**src/rtl/alu_seq_if.sv**
```systemverilog
// Operation request/result bundle between the register-file read stage and alu_seq.
// The master drives operands and the opcode; the slave returns the result and PSR status.
`timescale 1ns/1ps
interface alu_seq_if #(
   parameter int WIDTH = 16
);
   logic             I_VALID;
   logic             O_READY;
   logic [3:0]       I_OPCODE;
   logic [WIDTH-1:0] I_A;
   logic [WIDTH-1:0] I_B;
   logic             I_CARRY;
   logic             O_VALID;
   logic [WIDTH-1:0] O_C;
   logic [4:0]       O_STATUS;

   modport master (
      output I_VALID, I_OPCODE, I_A, I_B, I_CARRY,
      input  O_READY, O_VALID, O_C, O_STATUS
   );

   modport slave (
      input  I_VALID, I_OPCODE, I_A, I_B, I_CARRY,
      output O_READY, O_VALID, O_C, O_STATUS
   );
endinterface

```
**src/rtl/alu_seq.sv**
```systemverilog
// Registered ALU: logic/arith/shift ops return in one cycle, MUL iterates one bit per cycle.
// Defining ALU_SEQ_DIV_EN adds a bit-serial unsigned restoring divider on opcode 12.
`timescale 1ns/1ps
module alu_seq #(
   parameter int WIDTH = 16
) (
   input logic      I_CLK,
   input logic      I_RESET,
   alu_seq_if.slave bus
);
   localparam int SHW = $clog2(WIDTH);
   localparam logic [WIDTH-1:0] WIDTH_V  = WIDTH'(WIDTH);
   localparam logic [SHW-1:0]   LAST_CNT = SHW'(WIDTH - 1);
   localparam logic [3:0] OP_ADD  = 4'd0,  OP_ADDC = 4'd1,  OP_MUL  = 4'd2,  OP_SUB  = 4'd3;
   localparam logic [3:0] OP_NOT  = 4'd4,  OP_AND  = 4'd5,  OP_OR   = 4'd6,  OP_XOR  = 4'd7;
   localparam logic [3:0] OP_LSH  = 4'd8,  OP_RSH  = 4'd9,  OP_ALSH = 4'd10, OP_ARSH = 4'd11;
`ifdef ALU_SEQ_DIV_EN
   localparam logic [3:0] OP_DIV  = 4'd12;
`endif

   typedef enum logic {S_IDLE, S_BUSY} state_t;

   state_t               state_q, state_d;
   logic [SHW-1:0]       cnt_q, cnt_d;
   logic                 valid_q, valid_d;
   logic [WIDTH-1:0]     c_q, c_d;
   logic [4:0]           status_q, status_d;
   logic [2*WIDTH-1:0]   opa_q, opa_d, acc_q, acc_d;
   logic [WIDTH-1:0]     opb_q, opb_d;
   logic                 neg_q, neg_d;
   logic [2*WIDTH-1:0]   mul_acc, mul_prod;
   logic                 mul_f;
   logic [WIDTH+4:0]     single;
`ifdef ALU_SEQ_DIV_EN
   logic                 isdiv_q, isdiv_d, divz_q, divz_d;
   logic [WIDTH:0]       div_rem, div_rem_n;
   logic                 div_ge;
   logic [WIDTH-1:0]     div_quo;
`endif

   // Returns {N,Z,F,L,C,result}; unknown opcodes yield all zeros.
   function automatic logic [WIDTH+4:0] alu_single(input logic [3:0] op, input logic [WIDTH-1:0] a,
                                                   input logic [WIDTH-1:0] b, input logic cin);
      logic [WIDTH:0]   sum;
      logic [WIDTH-1:0] res;
      logic             fc, fl, ff, fn, big, undef;
      sum   = '0;
      res   = '0;
      fc    = 1'b0;
      fl    = 1'b0;
      ff    = 1'b0;
      undef = 1'b0;
      big   = (b >= WIDTH_V);
      case (op)
         OP_ADD, OP_ADDC: begin
            sum = {1'b0, a} + {1'b0, b} + {{WIDTH{1'b0}}, (op == OP_ADDC) & cin};
            res = sum[WIDTH-1:0];
            fc  = sum[WIDTH];
            ff  = (a[WIDTH-1] == b[WIDTH-1]) && (res[WIDTH-1] != a[WIDTH-1]);
         end
         OP_SUB: begin
            res = b - a;
            fl  = (b < a);
            ff  = (a[WIDTH-1] != b[WIDTH-1]) && (res[WIDTH-1] != b[WIDTH-1]);
         end
         OP_NOT:          res = ~a;
         OP_AND:          res = a & b;
         OP_OR:           res = a | b;
         OP_XOR:          res = a ^ b;
         OP_LSH, OP_ALSH: res = big ? '0 : (a << b[SHW-1:0]);
         OP_RSH:          res = big ? '0 : (a >> b[SHW-1:0]);
         OP_ARSH:         res = big ? {WIDTH{a[WIDTH-1]}} : $unsigned($signed(a) >>> b[SHW-1:0]);
         default:         undef = 1'b1;
      endcase
      fn = (op == OP_SUB) ? ($signed(b) < $signed(a)) : res[WIDTH-1];
      return undef ? '0 : {fn, (res == '0), ff, fl, fc, res};
   endfunction

   // Shift-add on magnitudes: opa holds the shifting multiplicand, opb the remaining multiplier bits.
   assign mul_acc  = acc_q + (opb_q[0] ? opa_q : '0);
   assign mul_prod = neg_q ? -mul_acc : mul_acc;
   assign mul_f    = ~(&mul_prod[2*WIDTH-1:WIDTH-1] | ~|mul_prod[2*WIDTH-1:WIDTH-1]);
   assign single   = alu_single(bus.I_OPCODE, bus.I_A, bus.I_B, bus.I_CARRY);

`ifdef ALU_SEQ_DIV_EN
   // Restoring step: remainder lives in acc, dividend bits shift out of opb as quotient bits shift in.
   assign div_rem   = {acc_q[WIDTH-1:0], opb_q[WIDTH-1]};
   assign div_ge    = (div_rem >= {1'b0, opa_q[WIDTH-1:0]});
   assign div_rem_n = div_ge ? (div_rem - {1'b0, opa_q[WIDTH-1:0]}) : div_rem;
   assign div_quo   = {opb_q[WIDTH-2:0], div_ge};
`endif

   assign bus.O_READY  = (state_q == S_IDLE);
   assign bus.O_VALID  = valid_q;
   assign bus.O_C      = c_q;
   assign bus.O_STATUS = status_q;

   always_comb begin
      state_d  = state_q;
      cnt_d    = cnt_q;
      valid_d  = 1'b0;
      c_d      = c_q;
      status_d = status_q;
      opa_d    = opa_q;
      opb_d    = opb_q;
      acc_d    = acc_q;
      neg_d    = neg_q;
`ifdef ALU_SEQ_DIV_EN
      isdiv_d  = isdiv_q;
      divz_d   = divz_q;
`endif
      case (state_q)
         S_IDLE: begin
            if (bus.I_VALID) begin
               if (bus.I_OPCODE == OP_MUL) begin
                  opa_d   = {{WIDTH{1'b0}}, (bus.I_A[WIDTH-1] ? -bus.I_A : bus.I_A)};
                  opb_d   = bus.I_B[WIDTH-1] ? -bus.I_B : bus.I_B;
                  neg_d   = bus.I_A[WIDTH-1] ^ bus.I_B[WIDTH-1];
                  acc_d   = '0;
                  cnt_d   = '0;
                  state_d = S_BUSY;
`ifdef ALU_SEQ_DIV_EN
                  isdiv_d = 1'b0;
               end else if (bus.I_OPCODE == OP_DIV) begin
                  opa_d   = {{WIDTH{1'b0}}, bus.I_A};
                  opb_d   = bus.I_B;
                  divz_d  = (bus.I_A == '0);
                  isdiv_d = 1'b1;
                  acc_d   = '0;
                  cnt_d   = '0;
                  state_d = S_BUSY;
`endif
               end else begin
                  {status_d, c_d} = single;
                  valid_d         = 1'b1;
               end
            end
         end
         S_BUSY: begin
            cnt_d = cnt_q + 1'b1;
            opa_d = opa_q << 1;
            opb_d = opb_q >> 1;
            acc_d = mul_acc;
`ifdef ALU_SEQ_DIV_EN
            if (isdiv_q) begin
               opb_d = div_quo;
               acc_d = {{(WIDTH-1){1'b0}}, div_rem_n};
            end
`endif
            if (cnt_q == LAST_CNT) begin
               state_d  = S_IDLE;
               valid_d  = 1'b1;
               c_d      = mul_prod[WIDTH-1:0];
               status_d = {mul_prod[WIDTH-1], (mul_prod[WIDTH-1:0] == '0), mul_f, 2'b00};
`ifdef ALU_SEQ_DIV_EN
               if (isdiv_q) begin
                  c_d      = div_quo;
                  status_d = {div_quo[WIDTH-1], (div_quo == '0), divz_q, 2'b00};
               end
`endif
            end
         end
         default: state_d = S_IDLE;
      endcase
   end

   always_ff @(posedge I_CLK) begin
      if (I_RESET) begin
         state_q  <= S_IDLE;
         cnt_q    <= '0;
         valid_q  <= 1'b0;
         c_q      <= '0;
         status_q <= '0;
      end else begin
         state_q  <= state_d;
         cnt_q    <= cnt_d;
         valid_q  <= valid_d;
         c_q      <= c_d;
         status_q <= status_d;
      end
   end

   always_ff @(posedge I_CLK) begin
      opa_q   <= opa_d;
      opb_q   <= opb_d;
      acc_q   <= acc_d;
      neg_q   <= neg_d;
`ifdef ALU_SEQ_DIV_EN
      isdiv_q <= isdiv_d;
      divz_q  <= divz_d;
`endif
   end
endmodule

```
**src/flat_wrapper.sv**
```systemverilog
// flat-port wrapper written by rule: the top's interface ports become plain ports
module alu_seq_flat 
#(
   parameter int WIDTH = 16
)
  (I_CLK, I_RESET, bus_I_VALID, bus_I_OPCODE, bus_I_A, bus_I_B, bus_I_CARRY, bus_O_READY, bus_O_VALID, bus_O_C, bus_O_STATUS);
  alu_seq_if #(.WIDTH(WIDTH)) bus_i ();
  input logic I_CLK;
  input logic I_RESET;
  input wire logic [$bits(bus_i.I_VALID)-1:0] bus_I_VALID;
  input wire logic [$bits(bus_i.I_OPCODE)-1:0] bus_I_OPCODE;
  input wire logic [$bits(bus_i.I_A)-1:0] bus_I_A;
  input wire logic [$bits(bus_i.I_B)-1:0] bus_I_B;
  input wire logic [$bits(bus_i.I_CARRY)-1:0] bus_I_CARRY;
  output wire logic [$bits(bus_i.O_READY)-1:0] bus_O_READY;
  output wire logic [$bits(bus_i.O_VALID)-1:0] bus_O_VALID;
  output wire logic [$bits(bus_i.O_C)-1:0] bus_O_C;
  output wire logic [$bits(bus_i.O_STATUS)-1:0] bus_O_STATUS;
  assign bus_i.I_VALID = bus_I_VALID;
  assign bus_i.I_OPCODE = bus_I_OPCODE;
  assign bus_i.I_A = bus_I_A;
  assign bus_i.I_B = bus_I_B;
  assign bus_i.I_CARRY = bus_I_CARRY;
  assign bus_O_READY = bus_i.O_READY;
  assign bus_O_VALID = bus_i.O_VALID;
  assign bus_O_C = bus_i.O_C;
  assign bus_O_STATUS = bus_i.O_STATUS;
  alu_seq #(.WIDTH(WIDTH)) u_core (.I_CLK(I_CLK), .I_RESET(I_RESET), .bus(bus_i));
endmodule
```
**config.mk**
```make
export PLATFORM = asap7
export DESIGN_NAME = alu_seq_flat
export DESIGN_NICKNAME = d
export VERILOG_FILES = /design/src/rtl/alu_seq_if.sv /design/src/rtl/alu_seq.sv /design/src/flat_wrapper.sv
export SDC_FILE = /design/constraint.sdc
export NUM_CORES = 1
export LEC_CHECK = 0
export BUFFER_PORTS_ARGS = -buffer_cell BUFx2_ASAP7_75t_R
export CAP_MARGIN = 20
export CORE_MARGIN = 1
export CORE_UTILIZATION = 23
export CORNER = BC
export CTS_CLUSTER_SIZE = 40
export DETAILED_ROUTE_END_ITERATION = 7
export PLACE_DENSITY = 0.42
export SYNTH_ARGS = -nofsm -noshare
export SYNTH_HDL_FRONTEND = slang
export SYNTH_SLANG_ARGS = --single-unit
```
**constraint.sdc**
```tcl
# times in ps, capacitances in fF
create_clock -name I_CLK -period 627 [get_ports I_CLK]
set_input_delay 31.35 -clock I_CLK [delete_from_list [all_inputs] [get_ports I_CLK]]
set_output_delay 31.35 -clock I_CLK [all_outputs]
set_load 5 [all_outputs]
```
**asap7_excerpts/config.mk**
```make
# From asap7/config.mk (excerpt)
# The design's config.mk overrides what is set with ?=.
export DONT_USE_CELLS          = *x1p*_ASAP7* *xp*_ASAP7*
export DONT_USE_CELLS          += SDF* ICG*
export PLACE_DENSITY ?= 0.60
export MIN_ROUTING_LAYER       ?= M2
export MIN_CLK_ROUTING_LAYER   ?= M4
export MAX_ROUTING_LAYER       ?= M7
```
**asap7_excerpts/tech.lef**
```lef
# From asap7/lef/asap7_tech_1x_201209.lef (excerpt)
LAYER M2
  TYPE ROUTING ;
  DIRECTION HORIZONTAL ;
  WIDTH 0.018 ;
  PITCH 0.045 0.036 ;
END M2
LAYER M3
  TYPE ROUTING ;
  DIRECTION VERTICAL ;
  PITCH 0.036 ;
  WIDTH 0.018 ;
END M3
LAYER M4
  TYPE ROUTING ;
  DIRECTION HORIZONTAL ;
  PITCH 0.048 ;
  WIDTH 0.024 ;
END M4
LAYER M5
  TYPE ROUTING ;
  DIRECTION VERTICAL ;
  PITCH 0.048 ;
  WIDTH 0.024 ;
END M5
LAYER M6
  TYPE ROUTING ;
  DIRECTION HORIZONTAL ;
  PITCH 0.064 ;
  WIDTH 0.032 ;
END M6
LAYER M7
  TYPE ROUTING ;
  DIRECTION VERTICAL ;
  PITCH 0.064 ;
  WIDTH 0.032 ;
  TYPE ROUTING ;
  DIRECTION VERTICAL ;
END M7
# From asap7/lef/asap7sc7p5t_28_R_1x_220121a.lef (excerpt)
SITE asap7sc7p5t
  CLASS CORE ;
  SIZE 0.054 BY 0.270 ;
END asap7sc7p5t
```
**asap7_excerpts/setRC.tcl**
```tcl
# From asap7/setRC.tcl (excerpt)
# Resistance in kohm and capacitance in fF, per um of wire. Final timing uses extracted values instead.
set_layer_rc -layer M2 -resistance 4.62311E-02 -capacitance 1.84542E-01
set_layer_rc -layer M3 -resistance 3.63251E-02 -capacitance 1.53955E-01
set_layer_rc -layer M4 -resistance 2.03083E-02 -capacitance 1.89434E-01
set_layer_rc -layer M5 -resistance 1.93005E-02 -capacitance 1.71593E-01
set_layer_rc -layer M6 -resistance 1.18619E-02 -capacitance 1.76146E-01
set_layer_rc -layer M7 -resistance 1.25311E-02 -capacitance 1.47030E-01
set_wire_rc -signal -resistance 3.23151E-02 -capacitance 1.73323E-01
set_wire_rc -clock -resistance 5.13971E-02 -capacitance 1.44549E-01
```
**asap7_excerpts/cells.lib**
```liberty
/* Parts of the Liberty data used for synthesis and timing (excerpt, values as in the source).
   Cells: for some kinds of gate, the type with the most instances after synthesis (run 1). Some
   cells of the worst setup path after layout (run 1) are included. Delay tables are given for some
   arcs of that path, cut to the rows and columns near its slews and loads. Where several tables fit
   an arc's edges, the slowest sets its delay; tables that set no delay on this path are left out.
   All files have the units and conditions of the first. Other cells, attributes and tables are
   omitted. */
/* asap7/lib/NLDM/asap7sc7p5t_AO_RVT_FF_nldm_211120.lib.gz */
library (asap7sc7p5t_AO_RVT_FF_nldm_211120) {
  delay_model : table_lookup;
  capacitive_load_unit (1,ff);
  leakage_power_unit : "1pW";
  time_unit : "1ps";
  voltage_unit : "1V";
  input_threshold_pct_fall : 50;
  input_threshold_pct_rise : 50;
  nom_temperature : 0;
  nom_voltage : 0.77;
  output_threshold_pct_fall : 50;
  output_threshold_pct_rise : 50;
  slew_lower_threshold_pct_fall : 10;
  slew_lower_threshold_pct_rise : 10;
  slew_upper_threshold_pct_fall : 90;
  slew_upper_threshold_pct_rise : 90;
  operating_conditions (PVT_0P77V_0C) {
    process : 1;
    temperature : 0;
    voltage : 0.77;
  }
  lu_table_template (delay_template_7x7_x1) {
    variable_1 : input_net_transition;
    variable_2 : total_output_net_capacitance;
  }
  cell (AO21x1_ASAP7_75t_R) {
    area : 0.08748;
    leakage_power () {
      value : 82.0151;
    }
    pin (Y) {
      direction : output;
      function : "(A1 * A2) + (B)";
      max_capacitance : 46.08;
    }
    pin (A1) {
      direction : input;
      capacitance : 0.620008;
    }
    pin (A2) {
      direction : input;
      capacitance : 0.634173;
    }
    pin (B) {
      direction : input;
      capacitance : 0.634463;
    }
  }
  cell (AO221x1_ASAP7_75t_R) {
    area : 0.1458;
    pin (Y) {
      direction : output;
      function : "(A1 * A2) + (B1 * B2) + (C)";
      max_capacitance : 46.08;
      timing () {
        related_pin : "C";
        timing_sense : positive_unate;
        timing_type : combinational;
        when : "(A1 * !A2 * B1 * !B2)";
        cell_fall (delay_template_7x7_x1) {
          index_1 ("5, 10, 20, 40");
          index_2 ("1.44, 2.88");
          values ( \
            "23.5442, 27.8095", \
            "24.6781, 28.9409", \
            "26.9338, 31.2034", \
            "30.8302, 35.1951" \
          );
        }
      }
    }
    pin (A1) {
      direction : input;
      capacitance : 0.524398;
    }
    pin (A2) {
      direction : input;
      capacitance : 0.490212;
    }
    pin (B1) {
      direction : input;
      capacitance : 0.570435;
    }
    pin (B2) {
      direction : input;
      capacitance : 0.537586;
    }
    pin (C) {
      direction : input;
      capacitance : 0.534412;
    }
  }
}
/* asap7/lib/NLDM/asap7sc7p5t_INVBUF_RVT_FF_nldm_220122.lib.gz */
library (asap7sc7p5t_INVBUF_RVT_FF_nldm_211120) {
  cell (BUFx2_ASAP7_75t_R) {
    area : 0.0729;
    leakage_power () {
      value : 86.9786;
    }
    pin (Y) {
      direction : output;
      function : "A";
      max_capacitance : 92.16;
    }
    pin (A) {
      direction : input;
      capacitance : 0.577042;
    }
  }
  cell (INVx1_ASAP7_75t_R) {
    area : 0.04374;
    leakage_power () {
      value : 32.6162;
    }
    pin (Y) {
      direction : output;
      function : "!A";
      max_capacitance : 46.08;
    }
    pin (A) {
      direction : input;
      capacitance : 0.683716;
    }
  }
}
/* asap7/lib/NLDM/asap7sc7p5t_SIMPLE_RVT_FF_nldm_211120.lib.gz */
library (asap7sc7p5t_SIMPLE_RVT_FF_nldm_250407) {
  lu_table_template (delay_template_7x7) {
    variable_1 : input_net_transition;
    variable_2 : total_output_net_capacitance;
  }
  cell (AND4x2_ASAP7_75t_R) {
    area : 0.11664;
    pin (Y) {
      direction : output;
      function : "(A * B * C * D)";
      max_capacitance : 92.16;
      timing () {
        related_pin : "D";
        timing_sense : positive_unate;
        timing_type : combinational;
        cell_rise (delay_template_7x7) {
          index_1 ("10, 20, 40");
          index_2 ("2.88, 5.76, 11.52");
          values ( \
            "30.1883, 35.5136, 44.4924", \
            "31.232, 36.5554, 45.5351", \
            "32.9151, 38.2894, 47.305" \
          );
        }
      }
    }
    pin (A) {
      direction : input;
      capacitance : 0.656848;
    }
    pin (B) {
      direction : input;
      capacitance : 0.613642;
    }
    pin (C) {
      direction : input;
      capacitance : 0.611367;
    }
    pin (D) {
      direction : input;
      capacitance : 0.629098;
    }
  }
  cell (FAx1_ASAP7_75t_R) {
    area : 0.20412;
    pin (CON) {
      direction : output;
      function : "(!A * !B) + (!A * !CI) + (!B * !CI)";
      max_capacitance : 46.08;
      timing () {
        related_pin : "B";
        timing_sense : negative_unate;
        timing_type : combinational;
        when : "(!A * CI)";
        cell_rise (delay_template_7x7) {
          index_1 ("10, 20, 40");
          index_2 ("1.44, 2.88, 5.76, 11.52");
          values ( \
            "20.2073, 27.7432, 42.5337, 71.8352", \
            "23.1567, 30.7468, 45.6211, 74.9843", \
            "29.095, 36.9912, 51.918, 81.3386" \
          );
        }
      }
    }
    pin (SN) {
      direction : output;
      function : "(A * B * !CI) + (A * !B * CI) + (!A * B * CI) + (!A * !B * !CI)";
      max_capacitance : 46.08;
    }
    pin (A) {
      direction : input;
      capacitance : 2.04328;
    }
    pin (B) {
      direction : input;
      capacitance : 2.24198;
    }
    pin (CI) {
      direction : input;
      capacitance : 1.65129;
    }
  }
  cell (NAND2x1_ASAP7_75t_R) {
    area : 0.08748;
    cell_leakage_power : 73.0228;
    leakage_power () {
      value : 73.0228;
    }
    pin (Y) {
      direction : output;
      function : "(!A) + (!B)";
      max_capacitance : 46.08;
    }
    pin (A) {
      direction : input;
      capacitance : 1.07898;
    }
    pin (B) {
      direction : input;
      capacitance : 1.08055;
    }
  }
  cell (OR4x1_ASAP7_75t_R) {
    area : 0.10206;
    pin (Y) {
      direction : output;
      function : "(A) + (B) + (C) + (D)";
      max_capacitance : 46.08;
      timing () {
        related_pin : "D";
        timing_sense : positive_unate;
        timing_type : combinational;
        cell_fall (delay_template_7x7) {
          index_1 ("5, 10");
          index_2 ("0.72, 1.44");
          values ( \
            "25.4774, 28.3551", \
            "26.2724, 29.148" \
          );
        }
      }
    }
    pin (A) {
      direction : input;
      capacitance : 0.65693;
    }
    pin (B) {
      direction : input;
      capacitance : 0.613645;
    }
    pin (C) {
      direction : input;
      capacitance : 0.612334;
    }
    pin (D) {
      direction : input;
      capacitance : 0.630443;
    }
  }
  cell (XNOR2x2_ASAP7_75t_R) {
    area : 0.16038;
    cell_leakage_power : 154.365;
    leakage_power () {
      value : 154.365;
    }
    pin (Y) {
      direction : output;
      function : "(A * B) + (!A * !B)";
      max_capacitance : 92.16;
    }
    pin (A) {
      direction : input;
      capacitance : 1.08224;
    }
    pin (B) {
      direction : input;
      capacitance : 1.01434;
    }
  }
  cell (XOR2x2_ASAP7_75t_R) {
    area : 0.16038;
    pin (Y) {
      direction : output;
      function : "(A * !B) + (!A * B)";
      max_capacitance : 92.16;
      timing () {
        related_pin : "B";
        timing_sense : non_unate;
        timing_type : combinational;
        cell_fall (delay_template_7x7) {
          index_1 ("40, 80, 160");
          index_2 ("1.44, 2.88, 5.76");
          values ( \
            "26.215, 28.8467, 33.1533", \
            "32.0822, 34.8474, 39.2838", \
            "40.8643, 43.8479, 48.5042" \
          );
        }
      }
    }
    pin (A) {
      direction : input;
      capacitance : 0.995826;
    }
    pin (B) {
      direction : input;
      capacitance : 1.08174;
    }
  }
}
/* asap7/lib/NLDM/asap7sc7p5t_SEQ_RVT_FF_nldm_220123.lib */
library (asap7sc7p5t_SEQ_RVT_FF_nldm_220123) {
  lu_table_template (delay_template_7x7) {
    variable_1 : input_net_transition;
    variable_2 : total_output_net_capacitance;
  }
  cell (DFFHQNx2_ASAP7_75t_R) {
    area : 0.30618;
    pin (QN) {
      direction : output;
      function : "IQN";
      max_capacitance : 92.16;
      timing () {
        related_pin : "CLK";
        timing_sense : non_unate;
        timing_type : rising_edge;
        cell_fall (delay_template_7x7) {
          index_1 ("10, 20");
          index_2 ("5.76, 11.52, 23.04");
          values ( \
            "52.0612, 61.8517, 77.669", \
            "54.794, 64.5851, 80.403" \
          );
        }
      }
    }
    pin (CLK) {
      direction : input;
      capacitance : 0.521959;
    }
    pin (D) {
      direction : input;
      capacitance : 0.621553;
    }
    ff (IQN,IQNN) {
      clocked_on : "CLK";
      next_state : "!D";
    }
  }
}
```
### Word-level counts from Yosys, hierarchy flattened

Index checks and enable logic that the tools add are counted.

* register bits: 108
* logic and storage cells: 107
* input bits: 40

* muxes and demuxes: 41
* reduce and logical (&&, ||, !) cells: 14
* $add $sub $neg: 8
* equal/unequal tests: 20
* order comparisons: 3
* bitwise gates (word level): 9
* shifts and indexed selects: 3

Operator list (number)
* $mux W32: 6
* $mux W16: 10
* $pmux W16 S9: 1
* $pmux W32 S2: 2
* $pmux W16 S2: 2
* $add A32 B32 Y32: 1
* $logic_not A16 Y1: 2
* $lt A16 B16 Y1: 2
* $neg A16 Y16: 2
* $neg A32 Y32: 1
* $mux W21: 1
* $eq A4 B4 Y1 const B: 5
* $add A16 B16 Y17: 1
* $add A17 B1 Y17: 1
* $reduce_and A17 Y1: 1
* $reduce_or A17 Y1: 1
* $and A16 B16 Y16: 1
* $eq A4 B3 Y1 const B: 4
* $ge A16 B5 Y1 const B: 1
* $not A16 Y16: 1
* $or A16 B16 Y16: 1
* $shl A16 B4 Y16: 1
* $shr A16 B4 Y16: 1
* $sshr A16 B4 Y16: 1
* 26 further kinds: 48

### Depth between registers and ports, before layout

Gate-level depths: netlist (run 1).

* depth in word-level cells: 10
* gate-level depth with buffers: 23
* mapped depth without buffers: 19

### Worst setup path after synthesis (run 1)

Ideal clock, no wire load.

* path kind: register to register
* from: register u_core.opb_q[0]
* to: register u_core.status_q[2], in the netlist u_core.bus.O_STATUS[2]
* path slack: 38.5 ps
* data required time: 621.2 ps
* arrival: 582.7 ps
* period minus slack after synthesis: 588.5 ps
* setup time: 5.8 ps
* path buffers: 7
* cell stages (with the launch flop): 24
* cell sequence: DFFHQNx1 -> BUFx6f -> BUFx6f -> BUFx3 -> BUFx3 -> BUFx2 -> BUFx2 -> OR2x2 -> FAx1 -> XNOR2x2 -> XNOR2x1 -> OR3x1 -> OR2x2 -> AO221x1 -> AOI211x1 -> AND4x2 -> AND4x1 -> BUFx2 -> XOR2x2 -> OR4x1 -> AO21x1 -> OR5x1 -> OR5x1 -> AO31x2

* word-level cells in the longest chain between the ends: 10
* elaborated cells on any way between the ends: 11

RTL lines
* start, declared: line alu_seq.sv:29 `logic [WIDTH-1:0] opb_q, opb_d;`
* start signal, assigned: line alu_seq.sv:185 `opb_q <= opb_d;`
* $mux W32 *: line alu_seq.sv:80 `assign mul_acc = acc_q + (opb_q[0] ? opa_q : '0);`
* $add A32 B32 Y32 *: line alu_seq.sv:80
* $neg A32 Y32: line alu_seq.sv:81 `assign mul_prod = neg_q ? -mul_acc : mul_acc;`
* $mux W32 *: line alu_seq.sv:81
* $reduce_or A17 Y1: line alu_seq.sv:82 `assign mul_f = ~(&mul_prod[2*WIDTH-1:WIDTH-1] | ~|mul_prod[2*WIDTH-1:WIDTH-1]);`
* $logic_not A1 Y1: line alu_seq.sv:82
* $or A1 B1 Y1 *: line alu_seq.sv:82
* $not A1 Y1 *: line alu_seq.sv:82
* $mux W5 *: line alu_seq.sv:150 `if (cnt_q == LAST_CNT) begin`
* $pmux W5 S2 *: line alu_seq.sv:112 `case (state_q)`
* end signal, assigned: line alu_seq.sv:179 `status_q <= status_d;`
* end, declared: line alu_seq.sv:27 `logic [4:0] status_q, status_d;`

Every way passes the cells marked *; elsewhere a longest branch is shown, timed or not. The select of a mux whose other input is x is not followed.
A chain may end at the register's enable or synchronous reset.

### Worst setup path after layout (run 1)

Ends and elaborated chain as after synthesis.

### Cells and area after synthesis (run 1), for the excerpt's cell types

Cells by type
* AO21x1: number 204, area 17.846 sq um
* BUFx2: number 158, area 11.518 sq um
* INVx1: number 147, area 6.430 sq um
* NAND2x1: number 115, area 10.060 sq um
* XNOR2x2: number 110, area 17.642 sq um
* XOR2x2: number 43, area 6.896 sq um
* AO221x1: number 29, area 4.228 sq um
* OR4x1: number 18, area 1.837 sq um
* FAx1: number 4, area 0.816 sq um
* AND4x2: number 3, area 0.350 sq um
* types not in the excerpt (39): number 1073, area 137.941 sq um
* all cells: number 1904, area 215.565 sq um

### Cell delays on the worst setup path of the routed design (run 1)

Loads are pin plus wire capacitance. Wire resistance can move a delay away from a plain table lookup.

* path kind: register to register
* clock arrival at the launching flip-flop: 45.9 ps

Arcs
* DFFHQNx2: timing arc CLK to QN, transitions rise to fall, wire delay to the input 0.0 ps, slew at the input 18.3 ps, fanout 18, load capacitance 15.08 fF, arc delay 67.6 ps
* OR3x1: timing arc A to Y, transitions fall to fall, wire delay to the input 2.9 ps, slew at the input 55.5 ps, fanout 2, load capacitance 2.90 fF, arc delay 36.1 ps
* FAx1: timing arc B to CON, transitions fall to rise, wire delay to the input 0.2 ps, slew at the input 20.5 ps, fanout 4, load capacitance 3.20 fF, arc delay 32.5 ps
* XNOR2x2: timing arc B to Y, transitions rise to fall, wire delay to the input 0.1 ps, slew at the input 52.8 ps, fanout 1, load capacitance 1.72 fF, arc delay 32.0 ps
* XNOR2x1: timing arc B to Y, transitions fall to fall, wire delay to the input 0.1 ps, slew at the input 10.0 ps, fanout 3, load capacitance 2.76 fF, arc delay 19.0 ps
* OR3x1: timing arc B to Y, transitions fall to fall, wire delay to the input 0.1 ps, slew at the input 17.5 ps, fanout 3, load capacitance 3.10 fF, arc delay 29.2 ps
* OR2x2: timing arc B to Y, transitions fall to fall, wire delay to the input 0.3 ps, slew at the input 21.9 ps, fanout 3, load capacitance 2.46 fF, arc delay 22.8 ps
* AO221x1: timing arc C to Y, transitions fall to fall, wire delay to the input 0.2 ps, slew at the input 10.9 ps, fanout 3, load capacitance 2.78 fF, arc delay 28.7 ps
* AOI211x1: timing arc C to Y, transitions fall to rise, wire delay to the input 0.4 ps, slew at the input 19.4 ps, fanout 4, load capacitance 2.96 fF, arc delay 21.3 ps
* AND4x2: timing arc D to Y, transitions rise to rise, wire delay to the input 0.4 ps, slew at the input 33.5 ps, fanout 7, load capacitance 5.98 fF, arc delay 37.8 ps
* AND4x1: timing arc B to Y, transitions rise to rise, wire delay to the input 0.4 ps, slew at the input 26.5 ps, fanout 7, load capacitance 7.39 fF, arc delay 44.2 ps
* XOR2x2: timing arc B to Y, transitions rise to fall, wire delay to the input 1.4 ps, slew at the input 51.2 ps, fanout 1, load capacitance 0.71 fF, arc delay 26.5 ps
* OR4x1: timing arc D to Y, transitions fall to fall, wire delay to the input 0.1 ps, slew at the input 7.5 ps, fanout 1, load capacitance 0.86 fF, arc delay 26.4 ps
* AO21x1: timing arc A2 to Y, transitions fall to fall, wire delay to the input 0.1 ps, slew at the input 13.2 ps, fanout 1, load capacitance 1.03 fF, arc delay 16.6 ps
* OR5x1: timing arc E to Y, transitions fall to fall, wire delay to the input 0.1 ps, slew at the input 8.7 ps, fanout 1, load capacitance 0.98 fF, arc delay 33.2 ps
* OR5x1: timing arc C to Y, transitions fall to fall, wire delay to the input 0.2 ps, slew at the input 12.7 ps, fanout 1, load capacitance 1.22 fF, arc delay 33.3 ps
* AO31x2: timing arc A2 to Y, transitions fall to fall, wire delay to the input 0.1 ps, slew at the input 14.0 ps, fanout 1, load capacitance 0.69 fF, arc delay 14.9 ps

* arrival: 575.0 ps
* data required time: 673.1 ps
* path slack: 98.1 ps

==> results of run 1 <==
[metrics by stage]
| stage | instances | instance area, µm² |
|---|---|---|
| after detailed placement | 2097 | 217 |
| after global routing | 2113 | 221 |
| final | 2113 | 221 |
| after global placement | 2097 | 217 |
| after CTS | 2113 | 221 |
| after floorplan | 1904 | 216 |
[cells in the final DEF, fill, tap and decap left out, drive strengths merged, types with 4 or more instances in the layout]
master   count
OAI21       61
AND2       104
BUF         89
AOI21       48
AO32        50
MAJ         33
OA21        95
FA           4
AND3        63
OA22         8
DFFHQN     108
OAI22       17
XOR2        43
XNOR2      114
OR3        105
AND4        32
AO221       29
OR2         51
INV        148
NAND2      115
AO21       205
OR5          8
AND5        13
AOI211      18
NAND3        9
CKINVDC      6
OR4         18
AO22        16
AO31        14
AOI221       8
OA211       97
NOR2        79
OA33         5
[area by class of cell]
class / count / area share [%]
multi-input combinational: 1479 / 74.5
sequential: 108 / 14.3
tap: 283 / 3.73
inverter: 147 / 2.92
timing repair buffer: 80 / 2.84
clock inverter: 7 / 1.00
clock buffer: 9 / 0.713
[worst paths after layout]
| path | startpoint | endpoint | slack [ps] | cells past startpoint |
|---|---|---|---|---|
| worst max-delay path | u_core.opb_q[0] | u_core.bus.O_STATUS[2] | 98 | 16 |
| worst min-delay path | I_RESET | u_core.cnt_q[0] | 6 | 2 |
| worst max register to register | u_core.opb_q[0] | u_core.bus.O_STATUS[2] | 98 | 16 |
| worst min register to register | u_core.bus.O_C[8] | u_core.bus.O_C[8] | 36 | 1 |
[power breakdown]
part | switching (mW) | internal [mW]
Combinational | 0.674 | 0.702
Sequential | 0.143 | 0.388
Clock | 0.122 | 0.0800
Total | 0.939 | 1.17
[kinds of logic (layout without fill, tap and decap cells)]
group,count (synthesis),after routing
xor+xnor,157,157
compound gates,685,685
fa+ha+maj,37,37
buf+inv,317,243
simple gates,600,600
flops,108,108
[state kept, by name (all words and copies together) (netlist names)]
signal / cells
u_core.bus.O_VALID: 1
u_core.cnt_q: 4
u_core.state_q: 1
u_core.opb_q: 16
u_core.opa_q: 32
u_core.acc_q: 32
u_core.bus.O_STATUS: 5
u_core.neg_q: 1
u_core.bus.O_C: 16
[metal layers]
layer | routed length [µm] | track usage [%] | up-vias
M7 | 0 | 0 | -
M6 | 0 | 0 | 0
M5 | 83 | 1.09 | 0
M4 | 483 | 1.39 | 44
M3 | 3090 | 14.0 | 900
M2 | 2940 | 18.5 | 10300
M1 | - | - | 6669
==> impl_results.md, run 1 <==
- Synthesized instance count: 1904
- Final period util: 84.3%
- Final TNS setup: 0 ps
- Post-synthesis sequential area ratio: 14.6%
- Post-synthesis xor/xnor area fraction: 11.7%
- Clock Sinks: 108
- Hold Vio Cnt, Final: 0
- Total track usage: 7.20%
- 1st-iter DRT viols: 505
- Fill count: 4176
- Vias/cell: 8.46
- Num CTS Buffers: 9
- Max-cap viol count: 0
- DR DRC count: 0
- # IOs: 63
- Skew-Pair Late Insertion Delay: 47 ps
- P per Cell Area: 9550 nW/µm²
- Cell Area, Synth: 216 µm²
- Top cells by count, synth: 204 x AO21x1, 158 x BUFx2, 147 x INVx1
- Vias: 17900
- Largest family of logic cells by synthesized area: compound AO/OA/AOI/OAI gates
- Die X: 32.6 µm
- Fmax: 1890 MHz
- Final wirelength: 6.60 mm
- Longest Clk Path Bufs: 2
- Final HPWL DP: 5.01 mm
- Hold_ws: 5.55 ps
- Maximum VDD drop: 2.18 mV
- Post-synthesis register bit count: 108
- Nets: 1869
- DRT Pass-1 Iters: 4
- First-pass GRT wire length: 9.54 mm
- DIE HEIGHT: 32.6 µm
- Dpl ws: 101 ps
- Core Util, Final: 23.7%
- Synth warnings: 1
- Root buf cell: BUFx8
- Placeable Area: 933 µm²
- Crit path cell chain: OR3x1, FAx1, XNOR2x2, XNOR2x1, OR3x1, OR2x2, AO221x1, AOI211x1, AND4x2, AND4x1, XOR2x2, OR4x1, AO21x1, OR5x1, OR5x1, AO31x2
- Area leader, netlist: DFFHQNx1
- Clock transition at path regs: 19 ps
- TritonCTS clock tree: done
- Layout area overhead: 2.51%
- # setup viols final: 0
- Cts repair resizes: 0
- Tot Pwr: 2.11 mW
- Worst Hold Class: in2reg
- Slew Limit Fails: 0
- Total grt overflow: 0
- Status: completed
- Final worst setup slack: 98.1 ps
- RSZ-0062 raised after global routing: no
- Setup CP Type: reg2reg
- Leakage power: 144 nW
- Worst Path Buf+Inv: 0
- Adder-cell share of the synthesized area: 2.39%
- Asr flop ratio synth: 0%
- H-tree depth: 3
- Share of cells above drive strength 1: 37.3%
- Post-CTS Setup Inserts: 0
- Fin crit period: 529 ps
- Clk_skew: 3.76 ps
- Critical-path maximum fanout: 18
- Initial Utilization: 23.1%
- Synth area leaders: DFFHQNx1 15%, AO21x1 8.3%, XNOR2x2 8.2%
- Top-area cell type share of the netlist area: 14.6%
- Post-synthesis simple-gate area fraction: 25.6%
- Hold-fix buffers at CTS: 0
- Post-synthesis compound-gate area fraction: 36.7%
- CP max stage delay: 68 ps
- Max-slew headroom: 28.5%
- Worst Path Arrival: 575 ps
- Worst Path Required: 673 ps
- Worst setup EP type: register
- Vias in the first global route: 15400
- Slowest-stage cell, CP: DFFHQNx2
- Die area: 1060 µm²
- Startpoint Class: register
- Top-count cell post-synth: AO21x1
- Drt wl/cell: 3.12 µm
- Multi-input gate area: 165 µm²
- Synth Flop Type: DFFHQNx1
- Slew @ Worst Pin: 229 ps
- RePlAce Congestion: 0.576
- Register Area: 31.5 µm²
- Largest net degree at the start of global routing: 102
- Mapped Avg Cell Area: 0.113 µm²
- Cell variety after synth: 49
- Antenna Nets Post-Route: 0
- Rows: 113
- Port buffer count: 62
- Post-Syn Nets: 1948
- Cell family with most CP delay: simple AND/OR/NAND/NOR gates
- Antenna cell count: 0
No activity file was read; power rests on OpenSTA's default activity.
==> run 2: changes to the inputs <==
==> constraint.sdc (replaced) <==
# times in ps, capacitances in fF
create_clock -name I_CLK -period 510 [get_ports I_CLK]
set_input_delay 25.5 -clock I_CLK [delete_from_list [all_inputs] [get_ports I_CLK]]
set_output_delay 25.5 -clock I_CLK [all_outputs]
set_load 5 [all_outputs]
==> run 2 against run 1 <==
- the run now ends with negative setup slack unresolved
- worst setup slack got worse by 100 ps
- core utilization is 0.20 points higher
- via count is 1.2% higher
- global-route usage barely moved
- non-clock buffer count grew 26
- critical path type unchanged
- highest routed layer unchanged
==> impl_results.md, run 2 (same netlist as run 1, synthesis figures left out) <==
- Hold Vio Cnt, Final: 0 (unchanged)
- Setup CP Type: reg2reg
- Leakage power: 147 nW (+1.7%)
- Rows: 113 (unchanged)
- Num CTS Buffers: 9 (unchanged)
- Vias in the first global route: 15900 (+3.3%)
- Worst Hold Class: in2reg
- Flop pwr share: 24.5% (-0.7 points)
- Total grt overflow: 0 (unchanged)
- Final worst setup slack: -2.65 ps (-101 ps)
- Status: finished with violations
- First-pass GRT wire length: 9.60 mm (+0.66%)
- # IOs: 63 (unchanged)
- Nets: 1895 (+1.4%)
- Antenna cell count: 0 (unchanged)
- Dpl ws: 4.76 ps (-96.5 ps)
- Critical-path maximum fanout: 86 (+68)
- TritonCTS clock tree: done
- DR DRC count: 0 (unchanged)
- Layout area overhead: 3.38%
- Vias/cell: 8.46 (about the same)
- Longest Clk Path Bufs: 2 (unchanged)
- Port buffer count: 62 (unchanged)
- Root buf cell: BUFx8
- H-tree depth: 3 (unchanged)
- P_sw: 1.15 mW (+23%)
- Startpoint Class: register
- DRT Pass-1 Iters: 6 (+2)
- Max-slew headroom: 39.4% (+11 points)
- Initial Utilization: 23.1% (unchanged)
- Clock transition at path regs: 17 ps (-2 ps)
- Slew @ Worst Pin: 194 ps (-34.8 ps)
- Fin crit period: 513 ps (-16.2 ps)
- Placeable Area: 933 µm² (unchanged)
- Multi-input gate area: 165 µm² (+0.27%)
- Register Area: 31.5 µm² (unchanged)
- Skew-Pair Late Insertion Delay: 47 ps (about the same)
- RePlAce Congestion: 0.588 (+2.1%)
- Combinational power share: 66.4% (+1.2 points)
- Final TNS setup: -2.65 ps (-2.65 ps)
- Die area: 1060 µm² (unchanged)
- Final HPWL DP: 4.97 mm (-0.70%)
- Share of cells above drive strength 1: 38.8% (+1.5 points)
- Clock power share: 9.1% (-0.5 points)
- Clk_skew: 4.25 ps (+0.492 ps)
- Largest net degree at the start of global routing: 95 (-6.9%)
- Max-cap viol count: 0 (unchanged)
- Antenna Nets Post-Route: 0 (unchanged)
- Design Area, Final: 223 µm² (+0.84%)
- Fill count: 4198 (+0.53%)
- Worst Path Arrival: 556 ps (-19 ps)
- Core Util, Final: 23.9% (+0.20 points)
- Hold_ws: 9.96 ps (+4.41 ps)
- Slew Limit Fails: 0 (unchanged)
- 1st-iter DRT viols: 464 (-8.1%)
- DIE HEIGHT: 32.6 µm (unchanged)
- Final period util: 101% (+16 points)
- Int Power: 1.47 mW (+25%)
- Worst Path Required: 554 ps (-119 ps)
- Violations in the final reports: negative setup slack
- Most frequent cells in the layout: 204 x AO21x1, 145 x INVx1, 115 x NAND2x1
- Final wirelength: 6.59 mm (about the same)
- Area after DPL: 219 µm² (+0.98%)
- Clock Sinks: 108 (unchanged)
- Worst setup EP type: register
- Vias: 18100 (+1.2%)
- Most common cell after layout, fill and taps aside: AO21x1
- Die X: 32.6 µm (unchanged)
- Drt wl/cell: 3.08 µm (-1.3%)
- P per Cell Area: 11800 nW/µm² (+23%)
- Total track usage: 7.22% (+0.017 points)
- Maximum VDD drop: 2.93 mV (+34%)
- Largest registers: u_core.acc_q: 32 flops, u_core.opa_q: 32 flops
- # setup viols final: 1 (+1)
- Fmax: 1950 MHz (+3.2%)
- Net Sw Frac: 44.0% (-0.53 points)
==> run 2: final cells by class <==
| class | instances | area share, % |
|---|---|---|
| clock buffers | 11 | 0.864 |
| well taps | 283 | 3.70 |
| repair buffers | 106 | 3.96 |
| inverters | 147 | 2.90 |
| multi-input cells | 1479 | 74.1 |
| flip-flops and latches | 108 | 14.1 |
| clock inverters | 5 | 0.321 |
==> run 2: worst max-delay path, stage by stage, from the launching register on <==
cell and delay [ps]:
DFFHQNx2 50, BUFx24 27, NOR2x2 24, XNOR2x1 26, AO32x1 35, AND4x1 32, AOI211x1 23, OAI21x1 18
XNOR2x2 34, AND2x2 20, AND5x2 30, OR2x2 19, XNOR2x2 25, OR5x1 32, OR5x1 30, AO31x2 16
==> run 2: worst paths after layout <==
kind | startpoint | to | slack [ps] | depth (start not counted)
worst max-delay path | u_core.opb_q[0] | u_core.bus.O_STATUS[2] | -3 | 15
worst min-delay path | I_RESET | u_core.bus.O_C[2] | 10 | 3
worst max register to register | u_core.opb_q[0] | u_core.bus.O_STATUS[2] | -3 | 15
worst min register to register | u_core.bus.O_C[8] | u_core.bus.O_C[8] | 36 | 1
==> run 2: what timing repair did <==
action                                  CTS  global route
endpoints found under the hold margin     8             0
resized for setup                         0            14
setup buffers                             0             4
hold buffers                              1             0
endpoints found under the setup margin    0             1
==> run 2: power groups by stage <==
stage | Clock [mW] | Sequential [mW] | Combinational (mW)
final | 0.238 | 0.641 | 1.74
after global routing | 0.252 | 0.649 | 1.81
after CTS | 0.243 | 0.639 | 1.72
after detailed placement | 0 | 0.650 | 1.72
after global placement | 0 | 0.650 | 1.72
after floorplan | 0 | 0.551 | 1.68
==> run 2: per-stage QoR <==
| stage | cells | total power [mW] |
|---|---|---|
| floorplan | 1904 | 2.23 |
| global placement | 2118 | 2.37 |
| detailed placement | 2118 | 2.37 |
| CTS | 2135 | 2.61 |
| global route | 2139 | 2.71 |
| finish | 2139 | 2.62 |
==> run 2: metal layers <==
layer | GRT usage, % | wire [µm] | share of wire (%) | vias to the layer above
M1 | - | - | - | 6720
M2 | 17.3 | 2750 | 42 | 10400
M3 | 15.2 | 3340 | 51 | 898
M4 | 1.09 | 377 | 5.7 | 63
M5 | 1.20 | 120 | 1.8 | 0
M6 | 0 | 0 | 0 | 0
M7 | 0 | 0 | 0 | -
==> run 3: changes to the inputs <==
--- a/config.mk
+++ b/config.mk
@@ -5,7 +5,7 @@
 export SDC_FILE = /design/constraint.sdc
 export NUM_CORES = 1
 export LEC_CHECK = 0
-export BUFFER_PORTS_ARGS = -buffer_cell BUFx2_ASAP7_75t_R
+export BUFFER_PORTS_ARGS = -buffer_cell BUFx4_ASAP7_75t_R
 export CAP_MARGIN = 20
 export CORE_MARGIN = 1
 export CORE_UTILIZATION = 23
==> run 3 against run 2 <==
- the run now ends clean
- clock skew down 0.22 ps
- clock-buffer cell count up 1
- global-route usage down 0.12 points
- non-clock buffer count down 2
- cell count about the same
- flip-flop and latch count unchanged
- clock power up 9.2%
==> impl_results.md, run 3 (same netlist as run 1, synthesis figures left out) <==
- Largest registers: u_core.acc_q: 32 flops, u_core.opa_q: 32 flops
- Most frequent cells in the layout: 204 x AO21x1, 145 x INVx1, 115 x NAND2x1
- Clock transition at path regs: 17 ps (about the same)
- Root buf cell: BUFx8
- DRT Pass-1 Iters: 4 (-2)
- Die X: 32.6 µm (unchanged)
- Maximum VDD drop: 2.95 mV (+0.86%)
- Leakage power: 149 nW (+1.6%)
- Fmax: 2000 MHz (+2.7%)
- Critical-path maximum fanout: 62 (-28%)
- RePlAce Congestion: 0.583 (-0.83%)
- Slew Limit Fails: 0 (unchanged)
- Vias in the first global route: 15600 (-1.6%)
- Num CTS Buffers: 9 (unchanged)
- Layout area overhead: 4.21%
- Clk_skew: 4.03 ps (-0.217 ps)
- TritonCTS clock tree: done
- 1st-iter DRT viols: 341 (-27%)
- Area after DPL: 221 µm² (+0.57%)
- # IOs: 63 (unchanged)
- Antenna Nets Post-Route: 0 (unchanged)
- Fin crit period: 499 ps (-13.6 ps)
- Rows: 113 (unchanged)
- Vias: 17800 (-1.5%)
- Worst setup EP type: register
- P per Cell Area: 11800 nW/µm² (+0.40%)
- Design Area, Final: 225 µm² (+0.81%)
- Largest net degree at the start of global routing: 95 (unchanged)
- Final HPWL DP: 4.97 mm (-0.10%)
- # setup viols final: 0 (-1)
- Worst Path Arrival: 542 ps (-14 ps)
- Die area: 1060 µm² (unchanged)
- Antenna cell count: 0 (unchanged)
- Worst Path Required: 553 ps (about the same)
- Placeable Area: 933 µm² (unchanged)
- RSZ-0062 raised after global routing: no
- Initial Utilization: 23.1% (unchanged)
- Slew @ Worst Pin: 194 ps (+0.380 ps)
- Total track usage: 7.09% (-0.12 points)
- Total grt overflow: 0 (unchanged)
- Max-cap viol count: 0 (unchanged)
- Skew-Pair Late Insertion Delay: 48 ps (about the same)
- Final period util: 97.8% (-2.7 points)
- Most common cell after layout, fill and taps aside: AO21x1
- Worst Hold Class: in2reg
- Nets: 1893 (-0.11%)
- Final wirelength: 6.52 mm (-1.2%)
- Clock Sinks: 108 (unchanged)
- DIE HEIGHT: 32.6 µm (unchanged)
- Core Util, Final: 24.1% (+0.19 points)
- Startpoint Class: register
- DR DRC count: 0 (unchanged)
- Setup CP Type: reg2reg
- Drt wl/cell: 3.05 µm (-1.1%)
- Longest Clk Path Bufs: 2 (unchanged)
- Vias/cell: 8.34 (-1.4%)
- Share of cells above drive strength 1: 38.8% (+0.042 points)
- Max-slew headroom: 39.3% (-0.12 points)
- H-tree depth: 3 (unchanged)
- First-pass GRT wire length: 9.40 mm (-2.1%)
- Final TNS setup: 0 ps (+2.65 ps)
- Port buffer count: 62 (unchanged)
- Hold Vio Cnt, Final: 0 (unchanged)
- Status: completed
run 3: cell types whose count changed in the layout (fill, tap and decap cells not counted), sizes merged:
cell / change
BUF: -1
INV: -1
run 3: cell type report:
type | instances | area [µm²]
Clock buffer | 12 | 2.36
Clock inverter | 4 | 0.627
Fill cell | 4164 | 708
Inverter | 147 | 6.47
Multi-Input combinational cell | 1479 | 165
Sequential cell | 108 | 31.5
Tap cell | 283 | 8.25
Timing Repair Buffer | 104 | 10.2
run 3: metal layers:
layer / track usage (%) / wire length [µm] / vias to the layer above
M2: 16.6 / 2690 / 10200
M6: 0 / 0 / 0
M1: - / - / 6716
M5: 1.12 / 109 / 0
M4: 1.29 / 368 / 68
M3: 15.1 / 3340 / 807
M7: 0 / 0 / -
run 3: worst paths after layout:
kind | to | slack [ps] | cells past startpoint | startpoint
setup / recovery | u_core.bus.O_STATUS[2] | 11 | 15 | u_core.opb_q[0]
hold / removal | u_core.bus.O_C[0] | 8 | 3 | I_RESET
setup reg to reg | u_core.bus.O_STATUS[2] | 11 | 15 | u_core.opb_q[0]
hold reg to reg | u_core.bus.O_C[12] | 35 | 1 | u_core.bus.O_C[12]
run 3: report_power, final:
part           total (mW)  leakage [nW]  switching (mW)  internal (mW)
sequential          0.641          17.3           0.163          0.478
combinational        1.75           129           0.857          0.893
clock               0.260          2.48           0.130          0.131
run 3: repair_timing:
action                     in CTS  in global routing
gates resized for setup         0                 17
setup endpoints to repair       0                  1
hold buffers                    1                  0
setup buffers                   0                  5
hold endpoints to repair        8                  0
run 3: critical path: stages (launching register included):
cell      delay [ps]
DFFHQNx2          49
BUFx10            26
NOR2x2            23
XNOR2x2           34
AO32x2            38
NAND2x1           17
AND3x1            19
AO221x1           16
XOR2x2            34
AND4x1            28
AND5x2            35
OR2x2             19
XNOR2x2           25
OR5x1             32
OR5x1             29
AO31x2            16
run 3: stage by stage:
| step | hold slack (ps) | power, mW | setup WS, ps | cells |
|---|---|---|---|---|
| global placement | 35.6 | 2.37 | 18.0 | 2115 |
| detailed placement | 35.0 | 2.37 | 15.4 | 2115 |
| global route | 4.66 | 2.75 | 4.62 | 2137 |
| CTS | 2.87 | 2.63 | 14.2 | 2132 |
| floorplan | 34.0 | 2.23 | -27.5 | 1904 |
| finish | 7.99 | 2.65 | 11.0 | 2137 |
